<file path="config.mk">
export PLATFORM = ihp-sg13g2
export DESIGN_NAME = mode_dispatcher
export DESIGN_NICKNAME = d
export VERILOG_FILES = /design/src/rtl/mode_dispatcher.sv
export SDC_FILE = /design/constraint.sdc
export NUM_CORES = 1
export LEC_CHECK = 0
export ABC_AREA = 1
export BUFFER_PORTS_ARGS = -buffer_cell sg13g2_buf_2
export CAP_MARGIN = 20
export CORE_ASPECT_RATIO = 0.75
export CORE_MARGIN = 20
export CORE_UTILIZATION = 47
export DETAILED_ROUTE_END_ITERATION = 10
export HOLD_SLACK_MARGIN = 0.03
export PLACE_DENSITY = 0.86
export SYNTH_ARGS = -nofsm -noshare
export SYNTH_HDL_FRONTEND = slang
export SYNTH_SLANG_ARGS = --single-unit
</file>
<file path="constraint.sdc">
create_clock -name clk -period 1.76 [get_ports clk]
set_clock_uncertainty 0.1 [all_clocks]
set_input_delay 0.264 -clock clk [delete_from_list [all_inputs] [get_ports clk]]
set_output_delay 0.264 -clock clk [all_outputs]
set_load 0.05 [all_outputs]
</file>
<file path="src/rtl/mode_dispatcher.sv">
// Top-level piano mode sequencer: menu/song-select/run/learn FSM, system tick,
// transactional key-remap table and per-mode board output multiplexing.
module mode_dispatcher #(
    parameter int KEY_BITS      = 7,
    parameter int N_MODES       = 4,
    parameter int SONG_BITS     = 2,
    parameter int N_SONGS       = 3,
    parameter int TUBE_BITS     = 8,
    parameter int TICK_DIV      = 100000,
    parameter int CLOCK_BITS    = 32,
    parameter int LEARN_TIMEOUT = 50
) (
    input  logic                           clk,
    input  logic                           rst,
    input  logic                           submit,
    input  logic                           cancel,
    input  logic [KEY_BITS-1:0]            note_key,
    input  logic [N_MODES-1:0]             needs_song,
    input  logic [N_MODES-1:0]             mode_buzzer,
    input  logic [N_MODES*KEY_BITS-1:0]    mode_led,
    input  logic [N_MODES*TUBE_BITS-1:0]   mode_seg_en,
    input  logic [N_MODES*TUBE_BITS-1:0]   mode_tube1,
    input  logic [N_MODES*TUBE_BITS-1:0]   mode_tube2,
    input  logic [TUBE_BITS-1:0]           menu_seg_en,
    input  logic [TUBE_BITS-1:0]           menu_tube1,
    input  logic [TUBE_BITS-1:0]           menu_tube2,
    output logic [N_MODES-1:0]             mode_en,
    output logic [1:0]                     state,
    output logic [SONG_BITS-1:0]           song,
    output logic [KEY_BITS-1:0]            mapped_key,
    output logic                           tick,
    output logic [CLOCK_BITS-1:0]          system_clock,
    output logic                           buzzer,
    output logic [KEY_BITS-1:0]            led,
    output logic [TUBE_BITS-1:0]           seg_en,
    output logic [TUBE_BITS-1:0]           tube1,
    output logic [TUBE_BITS-1:0]           tube2,
    output logic [$clog2(KEY_BITS+1)-1:0]  learn_idx
);

    localparam int IDXW = (KEY_BITS > 1) ? $clog2(KEY_BITS) : 1;
    localparam int SELW = (N_MODES > 1) ? $clog2(N_MODES) : 1;
    localparam int LIW  = $clog2(KEY_BITS + 1);
    localparam int DIVW = (TICK_DIV > 1) ? $clog2(TICK_DIV) : 1;
    localparam int TOW  = $clog2(LEARN_TIMEOUT + 1);

    typedef enum logic [1:0] {
        MENU     = 2'd0,
        SONG_SEL = 2'd1,
        RUN      = 2'd2,
        LEARN    = 2'd3
    } state_e;

    state_e                state_q, state_d;
    logic [SELW-1:0]       sel_q, sel_d;
    logic [SONG_BITS-1:0]  song_q, song_d;
    logic [LIW-1:0]        lidx_q, lidx_d;
    logic [TOW-1:0]        to_q, to_d;
    logic [KEY_BITS-1:0]   written_q, written_d;
    logic [KEY_BITS-1:0]   table_q  [KEY_BITS];
    logic [KEY_BITS-1:0]   table_d  [KEY_BITS];
    logic [KEY_BITS-1:0]   backup_q [KEY_BITS];
    logic [KEY_BITS-1:0]   backup_d [KEY_BITS];
    logic [DIVW-1:0]       div_q;
    logic [CLOCK_BITS-1:0] clock_q;
    logic                  sub_q, sub_qq, can_q, can_qq;
    logic                  sp, cp, key_ok;
    logic [IDXW-1:0]       key_idx;
    logic [KEY_BITS-1:0]   mapped_q, mapped_d, led_q, led_d;
    logic                  buzzer_q, buzzer_d;
    logic [TUBE_BITS-1:0]  seg_q, seg_d, t1_q, t1_d, t2_q, t2_d;

    assign tick = (div_q == DIVW'(TICK_DIV - 1));
    assign sp   = sub_q & ~sub_qq;
    assign cp   = can_q & ~can_qq;

    always_comb begin
        key_ok  = $onehot(note_key);
        key_idx = '0;
        for (int unsigned i = 0; i < KEY_BITS; i++) begin
            if (note_key[i]) key_idx = IDXW'(i);
        end
    end

    always_comb begin
        state_d   = state_q;
        sel_d     = sel_q;
        song_d    = song_q;
        lidx_d    = lidx_q;
        to_d      = to_q;
        written_d = written_q;
        table_d   = table_q;
        backup_d  = backup_q;
        if (state_q == LEARN && tick) to_d = to_q + TOW'(1);
        unique case (state_q)
            MENU: begin
                if (sp && !cp && key_ok) begin
                    if (key_idx < IDXW'(N_MODES)) begin
                        sel_d   = SELW'(key_idx);
                        state_d = needs_song[SELW'(key_idx)] ? SONG_SEL : RUN;
                    end else if (key_idx == IDXW'(N_MODES)) begin
                        backup_d  = table_q;
                        lidx_d    = '0;
                        to_d      = '0;
                        written_d = '0;
                        state_d   = LEARN;
                    end
                end
            end
            SONG_SEL: begin
                if (cp) begin
                    state_d = MENU;
                    song_d  = '0;
                end else if (sp && key_ok && key_idx < IDXW'(N_SONGS)) begin
                    song_d  = SONG_BITS'(key_idx) + SONG_BITS'(1);
                    state_d = RUN;
                end
            end
            RUN: begin
                if (cp) begin
                    state_d = MENU;
                    song_d  = '0;
                end
            end
            LEARN: begin
                // Entries are rewritten in place; backup holds the pre-session table.
                if (cp || to_q == TOW'(LEARN_TIMEOUT)) begin
                    table_d = backup_q;
                    state_d = MENU;
                    song_d  = '0;
                end else if (sp && key_ok && !written_q[key_idx]) begin
                    table_d[key_idx]   = KEY_BITS'(1) << lidx_q;
                    written_d[key_idx] = 1'b1;
                    lidx_d             = lidx_q + LIW'(1);
                    to_d               = '0;
                    if (lidx_q == LIW'(KEY_BITS - 1)) state_d = MENU;
                end
            end
        endcase
    end

    always_comb begin
        mapped_d = '0;
        if (state_q == SONG_SEL || state_q == RUN) begin
            for (int unsigned i = 0; i < KEY_BITS; i++) begin
                if (note_key[i]) mapped_d = mapped_d | table_q[i];
            end
        end
        buzzer_d = 1'b0;
        led_d    = '0;
        seg_d    = menu_seg_en;
        t1_d     = menu_tube1;
        t2_d     = menu_tube2;
        unique case (state_q)
            MENU: ;
            SONG_SEL: led_d = KEY_BITS'(1) << sel_q;
            RUN: begin
                buzzer_d = mode_buzzer[sel_q];
                led_d    = mode_led[int'(sel_q)*KEY_BITS +: KEY_BITS];
                seg_d    = mode_seg_en[int'(sel_q)*TUBE_BITS +: TUBE_BITS];
                t1_d     = mode_tube1[int'(sel_q)*TUBE_BITS +: TUBE_BITS];
                t2_d     = mode_tube2[int'(sel_q)*TUBE_BITS +: TUBE_BITS];
            end
            LEARN: led_d = (lidx_q < LIW'(KEY_BITS)) ? (KEY_BITS'(1) << lidx_q) : '0;
        endcase
    end

    always_ff @(posedge clk) begin
        if (rst) begin
            state_q   <= MENU;
            sel_q     <= '0;
            song_q    <= '0;
            lidx_q    <= '0;
            to_q      <= '0;
            written_q <= '0;
            for (int unsigned i = 0; i < KEY_BITS; i++) begin
                table_q[i]  <= KEY_BITS'(1) << i;
                backup_q[i] <= KEY_BITS'(1) << i;
            end
            div_q     <= '0;
            clock_q   <= '0;
            sub_q     <= 1'b0;
            sub_qq    <= 1'b0;
            can_q     <= 1'b0;
            can_qq    <= 1'b0;
            mapped_q  <= '0;
            buzzer_q  <= 1'b0;
            led_q     <= '0;
            seg_q     <= '0;
            t1_q      <= '0;
            t2_q      <= '0;
        end else begin
            state_q   <= state_d;
            sel_q     <= sel_d;
            song_q    <= song_d;
            lidx_q    <= lidx_d;
            to_q      <= to_d;
            written_q <= written_d;
            table_q   <= table_d;
            backup_q  <= backup_d;
            if (tick) begin
                div_q   <= '0;
                clock_q <= clock_q + CLOCK_BITS'(1);
            end else begin
                div_q   <= div_q + DIVW'(1);
            end
            sub_q     <= submit;
            sub_qq    <= sub_q;
            can_q     <= cancel;
            can_qq    <= can_q;
            mapped_q  <= mapped_d;
            buzzer_q  <= buzzer_d;
            led_q     <= led_d;
            seg_q     <= seg_d;
            t1_q      <= t1_d;
            t2_q      <= t2_d;
        end
    end

    assign mode_en      = (state_q == RUN) ? (N_MODES'(1) << sel_q) : '0;
    assign state        = state_q;
    assign song         = song_q;
    assign mapped_key   = mapped_q;
    assign system_clock = clock_q;
    assign buzzer       = buzzer_q;
    assign led          = led_q;
    assign seg_en       = seg_q;
    assign tube1        = t1_q;
    assign tube2        = t2_q;
    assign learn_idx    = lidx_q;

endmodule

</file>
## Yosys cells after proc, flatten, opt, wreduce, memory -nomap -nowiden

Index checks and enable logic that the tools add are counted.

| storage, ports and cells | value |
|---|---|
| bits of input ports | 167 |
| memory bits (read-only) | 0 |
| memory bits (writable) | 0 |
| latch bits | 0 |
| memories kept | 0 |
| flip-flop bits (word level) | 212 |
| logic and storage cells | 191 |

| cells by class | value |
|---|---|
| reductions and logical operators | 25 |
| $mul | 1 |
| divide/modulo/power cells | 0 |
| shifts and indexed selects | 7 |
| equality and inequality tests | 19 |
| add/sub/neg operators | 11 |
| bitwise gates (word level) | 15 |
| mux-type cells | 72 |
| $lt $le $gt $ge | 9 |

Operators with widths:

| kind | number |
|---|---|
| 7-bit two-way mux | 20 |
| 49-bit two-way mux | 2 |
| 32-bit by 6-bit indexed part select with 8-bit output | 3 |
| 49-bit bitwise mux | 1 |
| 7-bit bitwise OR | 7 |
| 6-bit two-way mux | 6 |
| 32-bit by 1-bit adder with 32-bit output, second input constant | 1 |
| 2-bit two-way mux | 14 |
| 28-bit by 6-bit indexed part select with 7-bit output | 1 |
| 3-bit two-way mux | 9 |
| 8-bit two-way mux | 3 |
| 7-bit demux with 3-bit select | 1 |
| 7-bit case mux with 3 select lines | 1 |
| 17-bit by 1-bit adder with 17-bit output, second input constant | 1 |
| 17-bit equality test, second input constant | 1 |
| 7-bit case mux with 2 select lines | 1 |
| 6-bit case mux with 2 select lines | 1 |
| 6-bit AND reduction | 2 |
| 2-bit != test, second input constant | 5 |
| 1-bit logical AND | 8 |
| 2-bit case mux with 4 select lines | 1 |
| 4-bit AND reduction | 2 |
| 1-bit by 2-bit << shifter with 7-bit output, first input constant | 1 |
| 1-bit by 3-bit << shifter with 7-bit output, first input constant | 1 |
| other kinds (42) | 66 |

## Depth between registers and ports, before layout

Gate-level depths: netlist of the first run.

| logic depth | value |
|---|---|
| depth after elaboration | 20 |
| gate-level depth with buffers | 19 |
| depth with buffers taken out | 19 |

## Least setup slack after synthesis of the first run

No wires, ideal clock.

| timing | value |
|---|---|
| kind | reg2reg |
| start point | register div_q[0] |
| end point | register clock_q[6] (netlist: system_clock[6]) |
| setup time | 130 ps |
| clock period less this slack | 1918 ps |
| cell stages (with the launch flop) | 14 |
| buffers on the path | 0 |
| data arrival time | 1687 ps |
| path slack | -158 ps |
| path through | dfrbpq_1 > nand2_2 > nor2b_2 > nand3_1 > nor2_1 > nand2_1 > inv_1 > nand2_1 > nor2_1 > nand2_1 > nor2_1 > and2_1 > nor2_1 > nor3_1 |

| on the way | value |
|---|---|
| cells in the longest elaborated chain, start to end | 1 |

RTL lines:

| element | line | source |
|---|---|---|
| start: declaration | 64 | `logic [DIVW-1:0] div_q;` |
| start signal: assignment | 205 | `div_q <= div_q + DIVW'(1);` |
| 17-bit equality test | 73 | `assign tick = (div_q == DIVW'(TICK_DIV - 1));` |
| named net tick | 31 | `output logic tick,` |
| end signal: assignment | 203 | `clock_q <= clock_q + CLOCK_BITS'(1);` |
| end: declaration | 65 | `logic [CLOCK_BITS-1:0] clock_q;` |

The timed path passes the listed nets, and every way through them passes these cells.
A chain may end at the register's enable or synchronous reset.

## Worst setup path after layout of the first run

| timing | value |
|---|---|
| start point | register div_q[1] |
| end point | register div_q[15] |

| on the way | value |
|---|---|
| cells in the longest elaborated chain, start to end | 2 |

RTL lines:

| element |
|---|
| branches (longest 2 deep; another with 17-bit by 1-bit adder with 17-bit output) |

Parallel ways; which one is timed is not known.

==> key figures, run 1 <==
Run status
  – Outcome: finished with violations
  – Failing checks: negative setup slack

GRT
  – Total global routing overflow: 0
  – First-pass GRT wire length: 77,600 um
  – Gr usage total: 10.9%
  – Largest net degree at the start of global routing: 9
  – Vias in the first global route: 10,900
  – Initial antenna violation count: 0

Timing
  – Max Clk Rate: 538 MHz
  – RSZ-0062 raised after global routing: true
  – Tcrit/Tclk final: 106%
  – Final setup viols: 8
  – Min Tclk post-route: 1.86 ns
  – Slew Viols, Final: 0
  – Actual slew at the worst max-slew pin: 0.387 ns
  – Worst setup margin: -0.0971 ns
  – Slew margin rel.: 84.6%
  – Max-fanout violation count: 0
  – Final Hold Vio Count: 0

Power and ir drop
  – Pwr dens: 454 nW/um^2
  – Leakage: 1.07 uW
  – Total power: 12,100 uW
  – Worst vdd ir: 11,800 uV

Clock network
  – Root Driver: buf_8
  – Sink Count: 212
  – CTS clk-pin slew, worst paths: 0.03 ns
  – Total CTS buffers: 32
  – Clk buf depth: 3
  – Skew-Pair Late Insertion Delay: 0.30 ns
  – CTS H-tree depth: 2
  – TritonCTS clock tree: done

Critical path
  – Worst EP required: 1.84 ns
  – Startpoint Class: flip-flop
  – Max FO, Critical Path: 4
  – Worst setup startpoint: div_q[1]$_SDFF_PP0_
  – Critical path endpoint category: flip-flop
  – R2r endpoint: div_q[15]$_SDFF_PP0_
  – Worst Reg-to-Reg Cells: 20
  – Origin of the critical flop-to-flop path: div_q[1]$_SDFF_PP0_
  – FF-to-FF setup slack: -0.1 ns
  – Crit path DAT: 1.94 ns
  – Setup CP Type: reg2reg

Place
  – Placed cell count: 1,864
  – Setup WS pre-CTS: -0.294 ns
  – IO buf count: 249
  – Area after DPL: 24,400 um^2
  – Routability Congestion: 0.641
  – Post-detail-place hpwl: 41,500 um

Layout
  – Fin area: 26,600 um^2
  – Layout area overhead: 35.4%
  – Final nets: 2,123
  – Commonest non-fill, non-tap cells in the layout: 278 x buf_2, 212 x tiehi, 202 x dfrbpq_1
  – # diodes: 0
  – Share of layout cells above drive strength 1: 22.6%
  – Most common cell after layout, fill and taps aside: buf_2
  – Non-Filler Instances: 1,956
  – Final Util: 64.8%

Route
  – Iteration-0 DRC Markers: 793
  – DRC: 0
  – Via count: 11,400
  – Drt wl/cell: 27.4 um
  – Vias per cell: 5.85
  – Final WL: 53,600 um
  – DRT Pass-1 Iters: 5
  – Antenna Violating Nets Remaining: 0

Floorplan
  – Die Area: 59,900 um^2
  – Initial Util: 47.9%
  – Core ar.: 41,000 um^2
  – Row cnt: 46
  – Die Width: 276 um
  – TAP cells: 0
  – Top Ports: 250
  – Die H: 217 um

Synthesis
  – Seq cells post-synth: 212
  – Synth top area cells: dfrbpq_1 53%, o21ai_1 7.6%, a21oi_1 7.3%
  – Yosys top cell by area: dfrbpq_1
  – Mean post-synth cell area: 15.0 um^2
  – Mapped Area: 19,600 um^2
  – Sequential area share after synthesis: 52.9%
  – Yosys warning count: 1
  – Post-synthesis cell count: 1,311
  – Number of library cell types mapped by synthesis: 30
  – Post-synth top area share: 52.9%

Run
  – MaxCap Viol Count: 0

Min path
  – Min-delay src: menu_seg_en[4]
  – Hold WC Path Type: in2reg
  – Hold endpoint: seg_en[4]$_SDFF_PP0_
  – Hold Path Stages: 3
==> metal layers <==
| layer | wire (um) | track usage (%) | part of all wire [%] | vias to the layer above |
|---|---|---|---|---|
| Metal1 | - | - | - | 5654 |
| Metal3 | 23100 | 17.4 | 43 | 535 |
| Metal4 | 3400 | 0.257 | 6.3 | 6 |
| Metal5 | 31 | 0 | 0.058 | - |
| Metal2 | 27000 | 27.1 | 50 | 5241 |
==> logic make-up (layout without fill, tap and decap cells) <==
kind of cell	Yosys count	count (layout)	synth area share [%]
xor+xnor	5	5	0.370
other cells	1	212	0.0370
buf+inv	250	684	7.96
flops	212	212	52.9
compound gates	408	408	20.4
simple gates	435	435	18.3
==> Yosys cell counts (all sizes together) <==
cell    number
dfrbpq     212
inv        168
o21ai      164
a21oi      161
nand2      133
nor2       119
buf         82
nor3        60
nor2b       52
a22oi       39
nand3       32
a221oi      31
a21o        13
and2        12
nand4       10
nor4         9
nand2b       6
xnor2        3
xor2         2
and3         1
nand3b       1
tiehi        1
==> through the flow <==
| step | TNS (ns) | hold WS [ns] |
|---|---|---|
| 6_report | -0.470 | 0.0728 |
| 3_3_place_gp | -12.66 | 0.161 |
| 2_1_floorplan | -0.756 | 0.149 |
| 5_1_grt | -2.33 | 0.0510 |
| 3_5_place_dp | -24.14 | 0.167 |
| 4_1_cts | -0.139 | 0.0531 |
==> report_power, final <==
group	total, uW	switching, uW	internal, uW
Sequential	6770	56.8	6720
Clock	3920	1410	2510
Combinational	1380	940	437
==> worst max-delay path: stages (launching register included) <==
cell and delay, ns:
dfrbpq_2 0.19, nand2_2 0.06, nor2b_2 0.06, nand3_1 0.13
buf_2 0.13, inv_4 0.03, nand2_2 0.06, nor2_2 0.08
nand2_2 0.08, nor2_2 0.09, nand2_2 0.07, nor2b_2 0.08
nand2_2 0.06, inv_2 0.04, nand2_2 0.05, inv_2 0.04
nand2_2 0.06, nor2b_2 0.11, buf_1 0.10, o21ai_1 0.06
nor2b_1 0.05
==> cell type report <==
type	instances	area, um^2
flip-flops and latches	212	10400
fillers	1993	14400
repair buffers	482	4320
multi-input cells	848	7950
clock inverters	1	10.9
tie cells	212	1540
clock buffers	33	1390
inverters	168	956
==> sequential cells by signal (all words and copies together) (netlist names), 2 cells and up <==
| name | cells |
|---|---|
| sel_q | 2 |
| state | 2 |
| div_q | 17 |
| seg_en | 8 |
| tube1 | 8 |
| mapped_key | 7 |
| led | 7 |
| backup_q | 49 |
| tube2 | 8 |
| table_q | 49 |
| learn_idx | 3 |
| to_q | 6 |
| system_clock | 32 |
| written_q | 7 |
| song | 2 |
==> worst max-delay path by stage <==
stage | end | cells after the start
6_report | div_q[15]$_SDFF_PP0_ | 20
5_1_grt | system_clock[31]$_SDFFE_PP0P_ | 16
4_1_cts | system_clock[29]$_SDFFE_PP0P_ | 13
3_5_place_dp | table_q[42]$_SDFFE_PP1P_ | 17
3_3_place_gp | to_q[1]$_SDFF_PP0_ | 17
2_1_floorplan | backup_q[0]$_SDFFE_PP0P_ | 15
==> repair_timing <==
item / CTS / global route
setup buffers: 35 / 34
gates resized for setup: 11 / 77
pin swaps: 8 / 32
hold buffers: 2 / 0
setup endpoints to repair: 8 / 136
hold endpoints to repair: 2 / 0
Power figures use the tool's default switching activity.
==> inputs of run 2 (changes only) <==
--- a/config.mk
+++ b/config.mk
@@ -8,12 +8,14 @@
 export ABC_AREA = 1
 export BUFFER_PORTS_ARGS = -buffer_cell sg13g2_buf_2
 export CAP_MARGIN = 20
+export CELL_PAD_IN_SITES_DETAIL_PLACEMENT = 0
+export CELL_PAD_IN_SITES_GLOBAL_PLACEMENT = 1
 export CORE_ASPECT_RATIO = 0.75
 export CORE_MARGIN = 20
-export CORE_UTILIZATION = 47
+export CORE_UTILIZATION = 39
 export DETAILED_ROUTE_END_ITERATION = 10
 export HOLD_SLACK_MARGIN = 0.03
-export PLACE_DENSITY = 0.86
+export PLACE_DENSITY = 0.91
 export SYNTH_ARGS = -nofsm -noshare
 export SYNTH_HDL_FRONTEND = slang
 export SYNTH_SLANG_ARGS = --single-unit
==> key figures, run 2 (synthesis results as in run 1) <==
Timing
  – Max-fanout violation count: 0 (unchanged)
  – Actual slew at the worst max-slew pin: 0.347 ns (-0.0401 ns)
  – Final hold slack: 0.0637 ns (-0.00915 ns)
  – RSZ-0062 raised after global routing: true
  – Min Tclk post-route: 1.76 ns (-0.0973 ns)
  – Fin Setup TNS: 0 ns (+0.470 ns)
  – Tcrit/Tclk final: 100% (-5.5 points)
  – Final Hold Vio Count: 0 (unchanged)
  – Slew Viols, Final: 0 (unchanged)
  – Worst setup margin: 0.000170 ns (+0.0973 ns)
  – Final setup viols: 0 (-8)
  – Slew margin rel.: 86.2% (+1.6 points)
  – Max Clk Rate: 568 MHz (+5.5%)

GRT
  – Metal4 Usage GRT: 0.0618% (-0.20 points)
  – Grt peak-use layer: Metal2
  – Gr usage total: 9.21% (-1.7 points)
  – Total global routing overflow: 0 (unchanged)
  – Largest net degree at the start of global routing: 9 (unchanged)
  – Initial antenna violation count: 0 (unchanged)
  – Vias in the first global route: 10,900 (-0.30%)
  – GR Util Metal3: 15.6% (-1.8 points)
  – First-pass GRT wire length: 76,200 um (-1.8%)
  – GR Util Metal2: 21.8% (-5.3 points)

Critical path
  – Max FO, Critical Path: 3 (-1)
  – Crit path DAT: 1.84 ns (-0.10 ns)
  – Setup CP Type: reg2reg
  – Startpoint Class: flip-flop
  – Worst EP required: 1.84 ns (about the same)
  – Critical path endpoint category: flip-flop

Floorplan
  – Top Ports: 250 (unchanged)
  – Initial Util: 40.1% (-7.8 points)
  – TAP cells: 0 (unchanged)
  – Die H: 234 um (+8.0%)
  – Die Width: 299 um (+8.4%)
  – Die Area: 70,000 um^2 (+17%)
  – Row cnt: 50 (+8.7%)
  – Core ar.: 48,900 um^2 (+19%)

Layout
  – Commonest non-fill, non-tap cells in the layout: 276 x buf_2, 212 x tiehi, 198 x dfrbpq_1
  – Share of layout cells above drive strength 1: 23.5% (+0.82 points)
  – Most common cell after layout, fill and taps aside: buf_2
  – Layout area overhead: 36.2%
  – Final nets: 2,123 (unchanged)
  – # diodes: 0 (unchanged)
  – Fill cell count: 2,796 (+40%)
  – Fin area: 26,700 um^2 (+0.59%)

Place
  – Post-detail-place hpwl: 41,700 um (+0.52%)
  – Routability Congestion: 0.584 (-8.9%)
  – Area after DPL: 24,500 um^2 (+0.63%)
  – Setup WS pre-CTS: -0.245 ns (+0.0489 ns)
  – IO buf count: 249 (unchanged)

Power and ir drop
  – Pwr dens: 452 nW/um^2 (-0.57%)
  – Leakage: 1.53 uW (+42%)
  – Total power: 12,100 uW (about the same)
  – Worst vdd ir: 6970 uV (-41%)

Clock network
  – Sink Count: 212 (unchanged)
  – TritonCTS clock tree: done
  – CTS H-tree depth: 2 (unchanged)
  – Clk buf depth: 3 (unchanged)
  – Skew-Pair Late Insertion Delay: 0.31 ns (about the same)
  – Root Driver: buf_8
  – Total CTS buffers: 32 (unchanged)
  – CTS clk-pin slew, worst paths: 0.03 ns (about the same)

Route
  – Iteration-0 DRC Markers: 665 (-16%)
  – Antenna Violating Nets Remaining: 0 (unchanged)
  – Vias per cell: 5.57 (-4.7%)
  – Via count: 10,900 (-4.7%)
  – DRT Pass-1 Iters: 5 (unchanged)
  – Final WL: 52,200 um (-2.7%)
  – DRC: 0 (unchanged)
  – Drt wl/cell: 26.7 um (-2.7%)

Min path
  – Hold WC Path Type: in2reg

Run
  – MaxCap Viol Count: 0 (unchanged)

Run status
  – Outcome: complete, no violations
-- run 2: per-layer routing --
layer	routed length [um]	share of wire [%]	up-vias
Metal2	26800	51	4921
Metal3	23600	45	320
Metal5	67	0.13	-
Metal4	1740	3.3	8
Metal1	-	-	5654
-- run 2: what timing repair did --
item,CTS,global route
setup endpoints to repair,5,130
resized for setup,17,87
hold buffers,2,0
cloned,0,0
setup buffers,17,30
pin swaps,10,49
hold endpoints to repair,2,0
-- run 2: final timing paths --
| kind | from | endpoint | slack, ns | cells after the start |
|---|---|---|---|---|
| setup / recovery | div_q[16]$_SDFF_PP0_ | system_clock[31]$_SDFFE_PP0P_ | 0.0002 | 16 |
| hold / removal | menu_tube2[4] | tube2[4]$_SDFF_PP0_ | 0.06 | 3 |
| setup reg to reg | div_q[16]$_SDFF_PP0_ | system_clock[31]$_SDFFE_PP0P_ | 0.0002 | 16 |
| hold reg to reg | can_q$_SDFF_PP0_ | can_qq$_SDFF_PP0_ | 0.17 | 2 |
-- run 2: final cells by class --
class                           count  area, um^2  share of cell area (%)
Tie cell                          212        1540                    5.76
Clock buffer                       33        1390                    5.19
Sequential cell                   212       10400                    39.0
Inverter                          168         951                    3.56
Timing Repair Buffer              482        4430                    16.6
Clock inverter                      1        10.9                  0.0407
Multi-Input combinational cell    848        7990                    29.9
-- run 2: power breakdown --
part | switching, uW | total (uW) | internal [uW]
sequential | 50.3 | 6770 | 6720
clock | 1420 | 3940 | 2510
combinational | 928 | 1370 | 444
total | 2400 | 12100 | 9670
-- run 2: critical path: stages, from the launching register on --
cell and delay [ns]:
dfrbpq_1 0.19, nand2_1 0.08, nor3_2 0.14, nand2_2 0.08
nor3_2 0.13, buf_1 0.10, buf_2 0.08, inv_2 0.03
nor2_2 0.07, inv_2 0.04, nor2_2 0.06, nand3_1 0.15
nor2_2 0.09, nand2_1 0.07, nor2_2 0.09, o21ai_1 0.07
a21oi_1 0.06
-- run 2: per-stage QoR --
step                std cells  utilization (%)
global route             1956             54.7
CTS                      1930             53.5
global placement         1877             50.2
floorplan                1522                -
finish                   1956             54.7
detailed placement       1877             50.2
